===== config.mk =====
export PLATFORM = ihp-sg13g2
export DESIGN_NAME = flash_arbiter
export DESIGN_NICKNAME = d
export VERILOG_FILES = /design/src/rtl/flash_pkg.sv /design/src/rtl/flash_rr_arb.sv /design/src/rtl/flash_arbiter.sv
export SDC_FILE = /design/constraint.sdc
export NUM_CORES = 1
export LEC_CHECK = 0
export BUFFER_PORTS_ARGS = -buffer_cell sg13g2_buf_4
export CAP_MARGIN = 10
export CORE_UTILIZATION = 44
export DETAILED_ROUTE_END_ITERATION = 8
export PLACE_DENSITY = 0.74
export SYNTH_ARGS = -nofsm -noshare
export SYNTH_HDL_FRONTEND = slang
export SYNTH_HIERARCHICAL = 1
export SYNTH_SLANG_ARGS = --single-unit

===== constraint.sdc =====
create_clock -name clk -period 1.8 [get_ports clk]
set_clock_uncertainty 0.15 [all_clocks]
set_input_delay 0.36 -clock clk [delete_from_list [all_inputs] [get_ports clk]]
set_output_delay 0.36 -clock clk [all_outputs]
set_load 0.02 [all_outputs]

===== src/rtl/flash_pkg.sv =====
// Shared widths and FSM encoding for the flash arbiter slice.
package flash_pkg;

  localparam int FLASH_AW = 24;
  localparam int FLASH_DW = 32;
  localparam int NUM_REQ  = 2;

  typedef enum logic [1:0] {
    ST_IDLE   = 2'd0,
    ST_SETUP  = 2'd1,
    ST_ACCESS = 2'd2,
    ST_DONE   = 2'd3
  } state_t;

endpackage


===== src/rtl/flash_rr_arb.sv =====
// Combinational two-way round-robin picker. 'last' is the index of the
// requester served most recently; on a tie the other one wins.
module flash_rr_arb
  import flash_pkg::*;
(
  input  logic [NUM_REQ-1:0] req,
  input  logic               last,
  output logic [NUM_REQ-1:0] grant
);

  // One-hot grant: a sole requester always wins, a tie goes away from 'last'
  always_comb begin
    grant = '0;
    case (req)
      2'b01:   grant = 2'b01;
      2'b10:   grant = 2'b10;
      2'b11:   grant = last ? 2'b01 : 2'b10;
      default: grant = '0;
    endcase
  end

endmodule


===== src/rtl/flash_arbiter.sv =====
// Two-requester arbiter for an asynchronous-style parallel flash.
// Each transaction runs IDLE -> SETUP -> ACCESS -> DONE; the winner's
// command is latched in IDLE and held on f_addr/f_wdata until DONE.
// Optional read timeout is built when FLASH_ARB_TIMEOUT_EN is defined.
module flash_arbiter
  import flash_pkg::*;
#(
  parameter int WR_CYCLES = 4,
  parameter int TIMEOUT   = 64
) (
  input  logic                               clk,
  input  logic                               rst_n,
  input  logic [NUM_REQ-1:0]                 m_req,
  input  logic [NUM_REQ-1:0]                 m_we,
  input  logic [NUM_REQ-1:0][FLASH_AW-1:0]   m_addr,
  input  logic [NUM_REQ-1:0][FLASH_DW-1:0]   m_wdata,
  output logic [NUM_REQ-1:0]                 m_ack,
  output logic [NUM_REQ-1:0]                 m_err,
  output logic [FLASH_DW-1:0]                m_rdata,
  output logic                               f_cs_n,
  output logic                               f_oe_n,
  output logic                               f_we_n,
  output logic [FLASH_AW-1:0]                f_addr,
  output logic [FLASH_DW-1:0]                f_wdata,
  input  logic [FLASH_DW-1:0]                f_rdata,
  input  logic                               f_ready
);

  if (WR_CYCLES < 1 || WR_CYCLES > 255 || TIMEOUT < 1) begin : g_param_check
    $error("flash_arbiter: WR_CYCLES must be 1..255 and TIMEOUT >= 1");
  end

  state_t              state, state_nxt;
  logic [NUM_REQ-1:0]  grant;
  logic                gnt_idx;
  logic                win_q;
  logic                last_q;
  logic                we_q;
  logic [FLASH_AW-1:0] addr_q;
  logic [FLASH_DW-1:0] wdata_q;
  logic [FLASH_DW-1:0] rdata_q;
  logic [7:0]          wr_cnt;
  logic                wr_last;
  logic                rd_timeout;

`ifdef FLASH_ARB_TIMEOUT_EN
  localparam int TMO_W = $clog2(TIMEOUT + 1);
  logic [TMO_W-1:0]    tmo_cnt;
  logic                err_q;
  assign rd_timeout = !f_ready && (tmo_cnt == TMO_W'(TIMEOUT - 1));
`else
  assign rd_timeout = 1'b0;
`endif

  flash_rr_arb u_rr_arb (
    .req   (m_req),
    .last  (last_q),
    .grant (grant)
  );

  assign gnt_idx = grant[1];
  assign wr_last = (wr_cnt == 8'(WR_CYCLES - 1));
  assign f_addr  = addr_q;
  assign f_wdata = wdata_q;

  // State register
  always_ff @(posedge clk) begin
    if (!rst_n) state <= ST_IDLE;
    else        state <= state_nxt;
  end

  // Next-state: strictly IDLE -> SETUP -> ACCESS -> DONE -> IDLE
  always_comb begin
    state_nxt = state;
    case (state)
      ST_IDLE:   if (|grant) state_nxt = ST_SETUP;
      ST_SETUP:  state_nxt = ST_ACCESS;
      ST_ACCESS: begin
        if (we_q) begin
          if (wr_last) state_nxt = ST_DONE;
        end else if (f_ready || rd_timeout) begin
          state_nxt = ST_DONE;
        end
      end
      ST_DONE:   state_nxt = ST_IDLE;
      default:   state_nxt = ST_IDLE;
    endcase
  end

  // Command latch, cycle counters and round-robin pointer
  always_ff @(posedge clk) begin
    if (!rst_n) begin
      win_q   <= 1'b0;
      last_q  <= 1'b1;
      we_q    <= 1'b0;
      addr_q  <= '0;
      wdata_q <= '0;
      wr_cnt  <= '0;
`ifdef FLASH_ARB_TIMEOUT_EN
      tmo_cnt <= '0;
      err_q   <= 1'b0;
`endif
    end else begin
      case (state)
        ST_IDLE: begin
          if (|grant) begin
            win_q   <= gnt_idx;
            we_q    <= m_we[gnt_idx];
            addr_q  <= m_addr[gnt_idx];
            wdata_q <= m_wdata[gnt_idx];
            wr_cnt  <= '0;
`ifdef FLASH_ARB_TIMEOUT_EN
            tmo_cnt <= '0;
            err_q   <= 1'b0;
`endif
          end
        end
        ST_ACCESS: begin
          wr_cnt <= wr_cnt + 8'd1;
`ifdef FLASH_ARB_TIMEOUT_EN
          tmo_cnt <= tmo_cnt + 1'b1;
          if (!we_q && rd_timeout) err_q <= 1'b1;
`endif
        end
        ST_DONE: last_q <= win_q;
        default: ;
      endcase
    end
  end

  // Read-data capture; a timed-out read returns zero
  always_ff @(posedge clk) begin
    if (state == ST_ACCESS && !we_q) begin
      if (f_ready)         rdata_q <= f_rdata;
      else if (rd_timeout) rdata_q <= '0;
    end
  end

  // Strobes and requester-side outputs decoded from state
  always_comb begin
    f_cs_n  = 1'b1;
    f_oe_n  = 1'b1;
    f_we_n  = 1'b1;
    m_ack   = '0;
    m_err   = '0;
    m_rdata = '0;
    case (state)
      ST_SETUP:  f_cs_n = 1'b0;
      ST_ACCESS: begin
        f_cs_n = 1'b0;
        f_oe_n = we_q;
        f_we_n = !we_q;
      end
      ST_DONE: begin
        m_ack[win_q] = 1'b1;
`ifdef FLASH_ARB_TIMEOUT_EN
        m_err[win_q] = err_q;
`endif
        if (!we_q) m_rdata = rdata_q;
      end
      default: ;
    endcase
  end

endmodule

==> metrics.cfg, run 1 <==
[detailed_routing]
ant_nets = 0
drt_iter0_drc = 169
via_per_inst = 4.966
drt_pass1_iterations = 4
wl_mm = 22.48
drc_errors = 0
post_drt_wl_per_cell_um = 27.31
vias = 4087

[grt]
grt_max_degree = 17
grt_overflow = 0
grt_pass1_vias = 4508
grt_pass1_wl_mm = 33.46
antenna_found_initial = 0
grtUsageTotal = 0.09025

[power_and_ir_drop]
total_power_w = 0.007429
leakage_nw = 549.2
ir_drop_mv = 7.223
cellPowerDensity_nw_per_um2 = 506.1

[critical_path]
crit_path_max_fanout = 7
crit_arrival_ns = 1.19
required_ns = 1.29
cp_slowest_cell = dfrbpq_1
end_kind = output port
cp-start-kind = flop
cp_cell_sequence = nand2b_2, nor2_2, buf_2, buf_2, and2_1, buf_4
crit_top_cell = buf_2
worstReg2RegStart = last_q
crit_type = reg2out
startpoint = we_q
max_stage_delay_ns = 0.20

[place]
dp_hpwl_mm = 19.06
dp.cells = 794
gp_congestion = 0.5748
io_buffers = 243

[timing]
worst_pin_slew_ns = 0.3446
fmax_mhz = 589.4
post-route-min-period_ns = 1.697
post-route-period-util = 0.9426
rsz0062_at_grt = false
setup_viol = 0
finalHoldViolCount = 0
setup_tns_ns = 0
final_max_slew_viol_count = 0
drv_fanout = 1
timing.slew.headroom = 0.8626

[floorplanning]
ios = 246
start_util = 0.4550
die_h_um = 182.9
dieArea_um2 = 33470
nWellTaps = 0
placeableCoreArea_um2 = 21170
die_x_um = 182.9
rows = 38

[status]
outcome = complete, but fails checks
violations = max-fanout violations

[synthesis]
synthFlopType = dfrbpq_1
yosysSeqAreaShare = 0.5138
synth_top_area_cell = dfrbpq_1
synth_cell_types = 31
ys_warn_count = 4
syn_area_per_cell_um2 = 21.69
synth_top_area_share = 0.5138
syn_inst = 444
synthTopCellsByArea = dfrbpq_1 (51%), mux2_1 (28%), and2_1 (8.6%)
synth-seq-cells = 101
synth_area_um2 = 9631

[layout]
drive_above_1_share = 0.3512
fillers = 948
insertedDiodeCount = 0
final_util = 0.6935
finalNonFillerCells = 823
areaGrowthSynthToFinish_pct = 52.41
nNetsFinal = 965
final_common_cell = buf_4
final_cell_mix = buf_4 (246), mux2_1 (146), tiehi (101)

[clocking]
clk_pin_slew_ns = 0.03
cts-root-buf = buf_8
cts.htree.levels = 4
tritoncts = built
cts_made_buffers = 17
clkSinkCount = 101
cts_hold_buf = 0
insertion_delay_ns = 0.30
clockBufferDepth = 2

[run]
cap_violations = 0

[min_path]
hold_class = in2reg
min-delay-start = rst_n

==> Yosys cell counts (4+ instances only) <==
cell / instances
nor2_1: 11
nand2_1: 9
nor2b_1: 6
buf_8: 9
mux2_1: 146
and2_1: 91
a21oi_1: 5
a22oi_1: 5
inv_1: 4
buf_2: 12
buf_1: 9
dfrbpq_1: 101
==> sequential cells by signal, summed over array words and instances, names as in the netlist <==
register / count
state: 2
f_addr: 24
win_q: 1
last_q: 1
rdata_q: 32
f_wdata: 32
we_q: 1
wr_cnt: 8
==> report_power, final <==
group	total, W	switching, W	internal [W]
Sequential	0.00392	0.000178	0.00374
Clock	0.00203	0.000680	0.00135
Combinational	0.00148	0.000539	0.000946
==> path summary, 6_finish.rpt <==
path	to	slack, ns	cells past startpoint
min	state[0]	0.10	3
min reg2reg	rdata_q[22]	0.16	1
max	m_rdata[29]	0.10	6
max reg2reg	f_wdata[10]	0.35	6
==> critical path, delay by kind of cell (launching register included) <==
kind	cells	cell delay, ns
DFF	1	0.20
buffers and inverters	3	0.35
and+or+nand+nor	3	0.34
==> per-stage QoR <==
step	cell area, um^2	worst slack (ns)	hold WS (ns)
after floorplan	10360	0.3959	0.1422
after global placement	13850	0.1124	0.1575
after detailed placement	13850	0.09664	0.1584
after CTS	14670	0.003388	0.08481
after global routing	14680	0.002136	0.07272
final	14680	0.1033	0.1026
==> layout make-up <==
type / count / area (um^2) / share of cell area
clock buffers: 17 / 749.3 / 0.05105
flip-flops and latches: 101 / 4950 / 0.3372
tie cells: 103 / 747.5 / 0.05093
clock inverters: 11 / 59.88 / 0.004079
multi-input cells: 303 / 4113 / 0.2802
inverters: 4 / 21.77 / 0.001483
repair buffers: 284 / 4037 / 0.2750
==> cells by family after synthesis <==
logic type             count (synthesis)  share of synthesized area
flip-flops                           101                     0.5138
AO/OA/AOI/OAI                         13                    0.01355
AND/OR/NAND/NOR                      143                     0.1366
XOR/XNOR                               1                   0.001507
buffers and inverters                 38                    0.05803
other                                  2                   0.001507
multiplexers                         146                     0.2751
==> routing by layer <==
| metal | routed length, um | share of wire | GRT usage | vias to the layer above |
|---|---|---|---|---|
| Metal2 | 12160 | 0.54 | 0.2297 | 1791 |
| Metal5 | 0 | 0 | 0 | - |
| Metal3 | 9830 | 0.44 | 0.1399 | 57 |
| Metal4 | 482 | 0.021 | 0.001344 | 0 |
| Metal1 | - | - | - | 2239 |
==> what timing repair did <==
| action | in CTS | in global routing |
|---|---|---|
| gates resized for setup | 6 | 1 |
| setup buffers | 0 | 1 |
| endpoints found under the hold margin | 0 | 0 |
| endpoints found under the setup margin | 23 | 23 |
| pin swaps | 0 | 0 |
No activity file was read; power rests on OpenSTA's default activity.
==> run 2, diff against run 1 <==
--- a/config.mk
+++ b/config.mk
@@ -7,2 +7,3 @@
 export LEC_CHECK = 0
+export ABC_AREA = 1
 export BUFFER_PORTS_ARGS = -buffer_cell sg13g2_buf_4
@@ -11,3 +12,3 @@
 export DETAILED_ROUTE_END_ITERATION = 8
-export PLACE_DENSITY = 0.74
+export PLACE_DENSITY = 0.75
 export SYNTH_ARGS = -nofsm -noshare
--- a/constraint.sdc
+++ b/constraint.sdc
@@ -4,2 +4,2 @@
 set_output_delay 0.36 -clock clk [all_outputs]
-set_load 0.02 [all_outputs]
+set_load 0.01 [all_outputs]
==> run 2 against run 1 <==
Net effect: the run still ends with max-fanout violations unresolved; register-to-register slack improved by 0.08 ns; synthesized cell count rose by 16%; clock power barely moved; routed wire length rose by 4.2%; non-clock buffer count rose by 26; sequential share of layout area rose by 1.3 points; via count rose by 13%; design area fell by 3.6%; critical path depth fell by 1; global-route usage rose by 0.71 points; core utilization rose by 1.4 points; critical endpoint is now m_rdata[30]; largest power group unchanged; highest routed layer unchanged.
==> metrics.cfg, run 2 <==
[synthesis]
synthTopCellsByArea = dfrbpq_1 (54%), a21oi_1 (12%), nor2b_1 (9.2%)
synth_top_area_share = 0.5447  ; +0.03099
synth_cell_types = 29  ; -6.5%
synth_top_area_cell = dfrbpq_1
syn_inst = 517  ; +16%
yosys.cell_count.top_type = a21oi_1
synth-seq-cells = 101  ; unchanged
synthFlopType = dfrbpq_1
yosysSeqAreaShare = 0.5447  ; +0.03099
syn_area_per_cell_um2 = 17.57  ; -19%
synth_common_cells = a21oi_1 (122), dfrbpq_1 (101), nor2b_1 (92), o21ai_1 (62), mux2_1 (30)
synth_area_um2 = 9083  ; -5.7%
ys_warn_count = 4  ; unchanged

[clocking]
cts_setup_buffers = 0  ; unchanged
clk_pin_slew_ns = 0.03  ; about the same
cts.htree.levels = 4  ; unchanged
insertion_delay_ns = 0.29  ; about the same
ctsResizeCount = 1  ; -5
cts_made_buffers = 17  ; unchanged
cts-root-buf = buf_8
clockBufferDepth = 2  ; unchanged
clkSinkCount = 101  ; unchanged
tritoncts = built
cts_hold_buf = 0  ; unchanged

[grt]
grtUsageTotal = 0.09737  ; +0.007123
grt_overflow = 0  ; unchanged
grt_pass1_vias = 4899  ; +8.7%
grt_max_degree = 17  ; unchanged
antenna_found_initial = 0  ; unchanged
grt_pass1_wl_mm = 34.66  ; +3.6%

[power_and_ir_drop]
p_sw_frac = 0.2033  ; +0.01521
p_comb_frac = 0.216  ; +0.016
p_int_w = 0.006261  ; +3.8%
power_frac_seq = 0.529  ; +0.002
p_sw_w = 0.001598  ; +14%
power.share.clock = 0.255  ; -0.018
leakage_nw = 490.3  ; -11%
cellPowerDensity_nw_per_um2 = 555.5  ; +9.8%
ir_drop_mv = 4.458  ; -38%

[layout]
final_common_cell = buf_4
drive_above_1_share = 0.3103  ; -0.04085
areaGrowthSynthToFinish_pct = 55.75
fin_area_um2 = 14150  ; -3.6%
final_cell_mix = buf_4 (243), a21oi_1 (122), tiehi (101)
nNetsFinal = 1054  ; +9.2%
insertedDiodeCount = 0  ; unchanged

[timing]
setup_tns_ns = 0  ; unchanged
setup_viol = 0  ; unchanged
worst_pin_slew_ns = 0.2176  ; -0.1269 ns
finalHoldViolCount = 0  ; unchanged
final_max_slew_viol_count = 0  ; unchanged
fmax_mhz = 598.3  ; +1.5%
drv_fanout = 1  ; unchanged
post-route-min-period_ns = 1.671  ; -0.02520 ns
post-route-period-util = 0.9286  ; -0.01400
timing.slew.headroom = 0.9132  ; +0.05063
rsz0062_at_grt = false

[detailed_routing]
drt_iter0_drc = 249  ; +47%
drt_pass1_iterations = 4  ; unchanged
ant_nets = 0  ; unchanged
drc_errors = 0  ; unchanged
post_drt_wl_per_cell_um = 25.68  ; -6.0%
vias = 4629  ; +13%
via_per_inst = 5.076  ; +2.2%
wl_mm = 23.42  ; +4.2%

[floorplanning]
ios = 246  ; unchanged
placeableCoreArea_um2 = 20010  ; -5.5%
die_h_um = 178.7  ; -2.3%
dieArea_um2 = 31920  ; -4.6%
die_x_um = 178.7  ; -2.3%
start_util = 0.4540  ; -0.0009797
rows = 37  ; -2.6%
nWellTaps = 0  ; unchanged

[critical_path]
crit_path_max_fanout = 7  ; unchanged
cp-start-kind = flop
required_ns = 1.29  ; about the same
end_kind = output port
crit_arrival_ns = 1.16  ; -0.03 ns
crit_type = reg2out

[place]
io_buffers = 243  ; unchanged
dp_hpwl_mm = 20.19  ; +6.0%
gp_congestion = 0.6114  ; +6.4%
place_area_um2 = 13330  ; -3.7%

[status]
outcome = complete, but fails checks
violations = max-fanout violations

[run]
cap_violations = 0  ; unchanged

[min_path]
hold_class = in2reg

==> run 2: changes by cell type after synthesis, moves of 3 or more <==
cell / before / now
a21oi_1: 5 / 122
nor2b_1: 6 / 92
nor4_1: 3 / 0
mux2_1: 146 / 30
nand3_1: 3 / 6
inv_1: 4 / 13
and2_1: 91 / 0
and3_1: 3 / 0
a22oi_1: 5 / 1
nand4_1: 1 / 4
buf_8: 9 / 5
o21ai_1: 2 / 62
buf_1: 9 / 24
==> run 2: per-stage QoR <==
step	hold slack, ns	total power (W)	worst slack (ns)	utilization	std cells
2_1_floorplan	0.1405	0.005080	0.4928	-	618
3_3_place_gp	0.1566	0.005818	0.2081	0.6664	884
3_5_place_dp	0.1581	0.005880	0.1618	0.6664	884
4_1_cts	0.08524	0.007911	0.03305	0.7070	912
5_1_grt	0.07505	0.008175	0.0009380	0.7071	912
6_report	0.1038	0.007859	0.1285	0.7071	912
==> run 2: area by class of cell <==
class | instances | area (um^2)
Clock buffer | 17 | 749.3
Clock inverter | 11 | 59.88
Fill cell | 945 | 5859
Inverter | 17 | 117.9
Multi-Input combinational cell | 353 | 3491
Sequential cell | 101 | 4952
Tie cell | 103 | 747.5
Timing Repair Buffer | 310 | 4030
==> run 2: logic make-up (layout without fill, tap and decap cells) <==
family,count (synthesis),after routing,synth area share
AO/OA/AOI/OAI,186,186,0.1864
AND/OR/NAND/NOR,134,134,0.1320
flip-flops,101,101,0.5447
buffers and inverters,61,355,0.06932
multiplexers,32,32,0.06432
other,2,103,0.001598
XOR/XNOR,1,1,0.001598
==> run 2: path summary, 6_finish.rpt <==
path               startpoint          end  slack [ns]  cells after the start
setup / recovery     state[1]  m_rdata[30]        0.13                      5
hold / removal          rst_n         we_q        0.10                      3
hold reg to reg   rdata_q[11]  rdata_q[11]        0.16                      1
setup reg to reg       last_q  f_wdata[11]        0.43                      8
==> run 2: worst max-delay path: stages (launching register included) <==
cell,delay (ns)
dfrbpq_2,0.25
nand3_1,0.10
buf_1,0.15
buf_1,0.16
nor2b_1,0.09
buf_4,0.12
==> run 2: power by group through the flow <==
stage | registers [W] | logic [W] | clock network [W]
after global placement | 0.00416 | 0.00166 | 0
after global routing | 0.00421 | 0.00184 | 0.00213
after floorplan | 0.00415 | 0.000933 | 0
after detailed placement | 0.00419 | 0.00169 | 0
final | 0.00416 | 0.00169 | 0.00201
after CTS | 0.00416 | 0.00171 | 0.00204
==> run 2: routing by layer <==
metal	GRT usage	vias to the layer above	wire length (um)
Metal5	0	-	0
Metal4	0.0005659	0	311
Metal3	0.1675	72	11320
Metal2	0.2268	2040	11790
Metal1	-	2517	-
==> run 3, diff against run 2 <==
Settings changed: CORE_UTILIZATION 44 to 53, PLACE_DENSITY 0.75 to 0.88.
Clock period 1.8 ns to 2 ns, I/O delays scaled along.
==> run 3 against run 2 <==
Net effect: core utilization grew 11 points; routed wire length grew 0.23%; largest power group unchanged; hold slack lost 0.0053 ns; die area shrank 14%; design area shrank 2.5%; count of clock-buffer cells in the layout is the same; flip-flop and latch count is the same; final cell count is the same; highest routed layer unchanged; the run still ends with max-fanout violations unresolved; critical path depth is the same; combinational power shrank 10%; sequential power shrank 10%; sequential share of layout area grew 0.89 points.
==> metrics.cfg, run 3 (same netlist as run 2, synthesis figures left out) <==
[critical_path]
cp-start-kind = flop
worstReg2RegStart = last_q
worstRegToRegCells = 8  ; unchanged
crit_type = reg2out
crit_arrival_ns = 1.26  ; +0.10 ns
max_stage_delay_ns = 0.31  ; +0.06 ns
regToRegEndpoint = f_wdata[25]
crit_path_max_fanout = 7  ; unchanged
cp_slowest_cell = dfrbpq_1
r2r_setup_slack_ns = 0.51  ; +0.08 ns
required_ns = 1.45  ; +0.16 ns
crit_top_cell = buf_4
end_kind = output port
cp_cell_sequence = nand3_1, buf_4, buf_1, nor2b_1, buf_4

[timing]
finalHoldViolCount = 0  ; unchanged
setup_tns_ns = 0  ; unchanged
setup_viol = 0  ; unchanged
drv_fanout = 1  ; unchanged
fmax_mhz = 553.7
worst_pin_slew_ns = 0.2155  ; -0.002146 ns
timing.slew.headroom = 0.9141  ; about the same
post-route-min-period_ns = 1.806
rsz0062_at_grt = false
setup_ws_ns = 0.1940  ; +0.06543 ns
final_max_slew_viol_count = 0  ; unchanged
post-route-period-util = 0.9030

[floorplanning]
start_util = 0.5413  ; +0.08729
rows = 34  ; -8.1%
nWellTaps = 0  ; unchanged
dieArea_um2 = 27530  ; -14%
ios = 246  ; unchanged
placeableCoreArea_um2 = 16780  ; -16%
die_h_um = 165.9  ; -7.1%
die_x_um = 165.9  ; -7.1%

[power_and_ir_drop]
p_sw_frac = 0.2114  ; +0.008097
p_int_w = 0.005028  ; -20%
p_sw_w = 0.001348  ; -16%
p_comb_frac = 0.239  ; +0.023
ir_drop_mv = 8.679  ; +95%
cellPowerDensity_nw_per_um2 = 462.4  ; -17%
power_frac_seq = 0.585  ; +0.056
total_power_w = 0.006376  ; -19%
leakage_nw = 316.1  ; -36%
power.share.clock = 0.177  ; -0.078

[place]
dp_hpwl_mm = 20.00  ; -0.93%
io_buffers = 243  ; unchanged
gp_congestion = 0.6169  ; +0.90%
place_ws_ns = 0.2205  ; +0.05878 ns

[clocking]
cts-root-buf = buf_4
clockBufferDepth = 2  ; unchanged
ctsResizeCount = 0  ; -1
cts.htree.levels = 4  ; unchanged
clkSinkCount = 101  ; unchanged
cts_setup_buffers = 2  ; +2
cts_hold_buf = 0  ; unchanged
cts_made_buffers = 17  ; unchanged
clk_pin_slew_ns = 0.04  ; about the same
insertion_delay_ns = 0.33  ; +0.04 ns
tritoncts = built

[layout]
drive_above_1_share = 0.3059  ; -0.004386
final_common_cell = buf_4
final_util = 0.8217  ; +0.1145
final_cell_mix = buf_4 (245), a21oi_1 (122), dfrbpq_1 (101), tiehi (101), nor2b_1 (92)
insertedDiodeCount = 0  ; unchanged
nNetsFinal = 1054  ; unchanged
areaGrowthSynthToFinish_pct = 51.80
fillers = 627  ; -34%

[detailed_routing]
vias = 4823  ; +4.2%
wl_metal4_um = 935  ; +200%
via_per_inst = 5.288  ; +4.2%
post_drt_wl_per_cell_um = 25.74  ; +0.23%
drt_iter0_drc = 265  ; +6.4%
drt_pass1_iterations = 4  ; unchanged
drc_errors = 0  ; unchanged
wl_metal2_mm = 12.31  ; +4.4%
ant_nets = 0  ; unchanged
wl_mm = 23.48  ; +0.23%
wl_metal3_mm = 10.23  ; -9.7%

[grt]
grt_pass1_vias = 5163  ; +5.4%
grtUsageTotal = 0.1152  ; +0.01786
antenna_found_initial = 0  ; unchanged
grt_pass1_wl_mm = 35.93  ; +3.7%
grt_overflow = 0  ; unchanged
grt_max_degree = 17  ; unchanged

[min_path]
whs_path_depth = 3  ; unchanged
hold_class = in2reg
min_to = f_wdata[29]
min-delay-start = rst_n

[run]
cap_violations = 0  ; unchanged

[status]
outcome = complete, but fails checks
violations = max-fanout violations

-- run 3: metrics by stage --
stage               area, um^2  instances  hold WS [ns]
global placement         13310        882        0.1562
finish                   13790        912       0.09849
detailed placement       13310        882        0.1578
global route             13790        912       0.07041
CTS                      13790        912       0.08603
floorplan                 9816        618        0.1405
-- run 3: how the worst max path moves through the flow --
stage                   to  slack, ns  depth (start not counted)  startpoint
2_1_floorplan   f_wdata[6]       0.65                         10    m_req[1]
3_3_place_gp   f_wdata[27]       0.31                         10    m_req[1]
3_5_place_dp   f_wdata[25]       0.22                         10    m_req[1]
4_1_cts         m_rdata[5]       0.20                          5    state[1]
5_1_grt         m_rdata[5]       0.06                          5    state[1]
6_report        m_rdata[5]       0.19                          5    state[1]
-- run 3: layout make-up --
class | count | area [um^2] | share of cell area
inverter | 17 | 117.9 | 0.008554
sequential | 101 | 4948 | 0.3589
timing repair buffer | 310 | 4032 | 0.2924
clock inverter | 11 | 59.88 | 0.004343
multi-input combinational | 353 | 3491 | 0.2532
clock buffer | 17 | 391.9 | 0.02842
tie | 103 | 747.5 | 0.05422
-- run 3: worst max-delay path: cells and delay by family (launching register included) --
kind                   cells  cell delay [ns]
buffers and inverters      3             0.38
and+or+nand+nor            2             0.24
DFF                        1             0.31
-- run 3: metal layers --
layer | up-vias | global-route usage | share of wire
Metal1 | 2521 | - | -
Metal2 | 2182 | 0.2926 | 0.52
Metal3 | 120 | 0.1746 | 0.44
Metal4 | 0 | 0.008543 | 0.040
Metal5 | - | 0 | 0
-- run 3: power groups by stage --
stage,logic (W),clock network [W],registers (W)
finish,0.00152,0.00113,0.00373
global route,0.00165,0.00122,0.00377
CTS,0.00153,0.00115,0.00373
detailed placement,0.00151,0,0.00376
global placement,0.00147,0,0.00373
floorplan,0.000839,0,0.00373
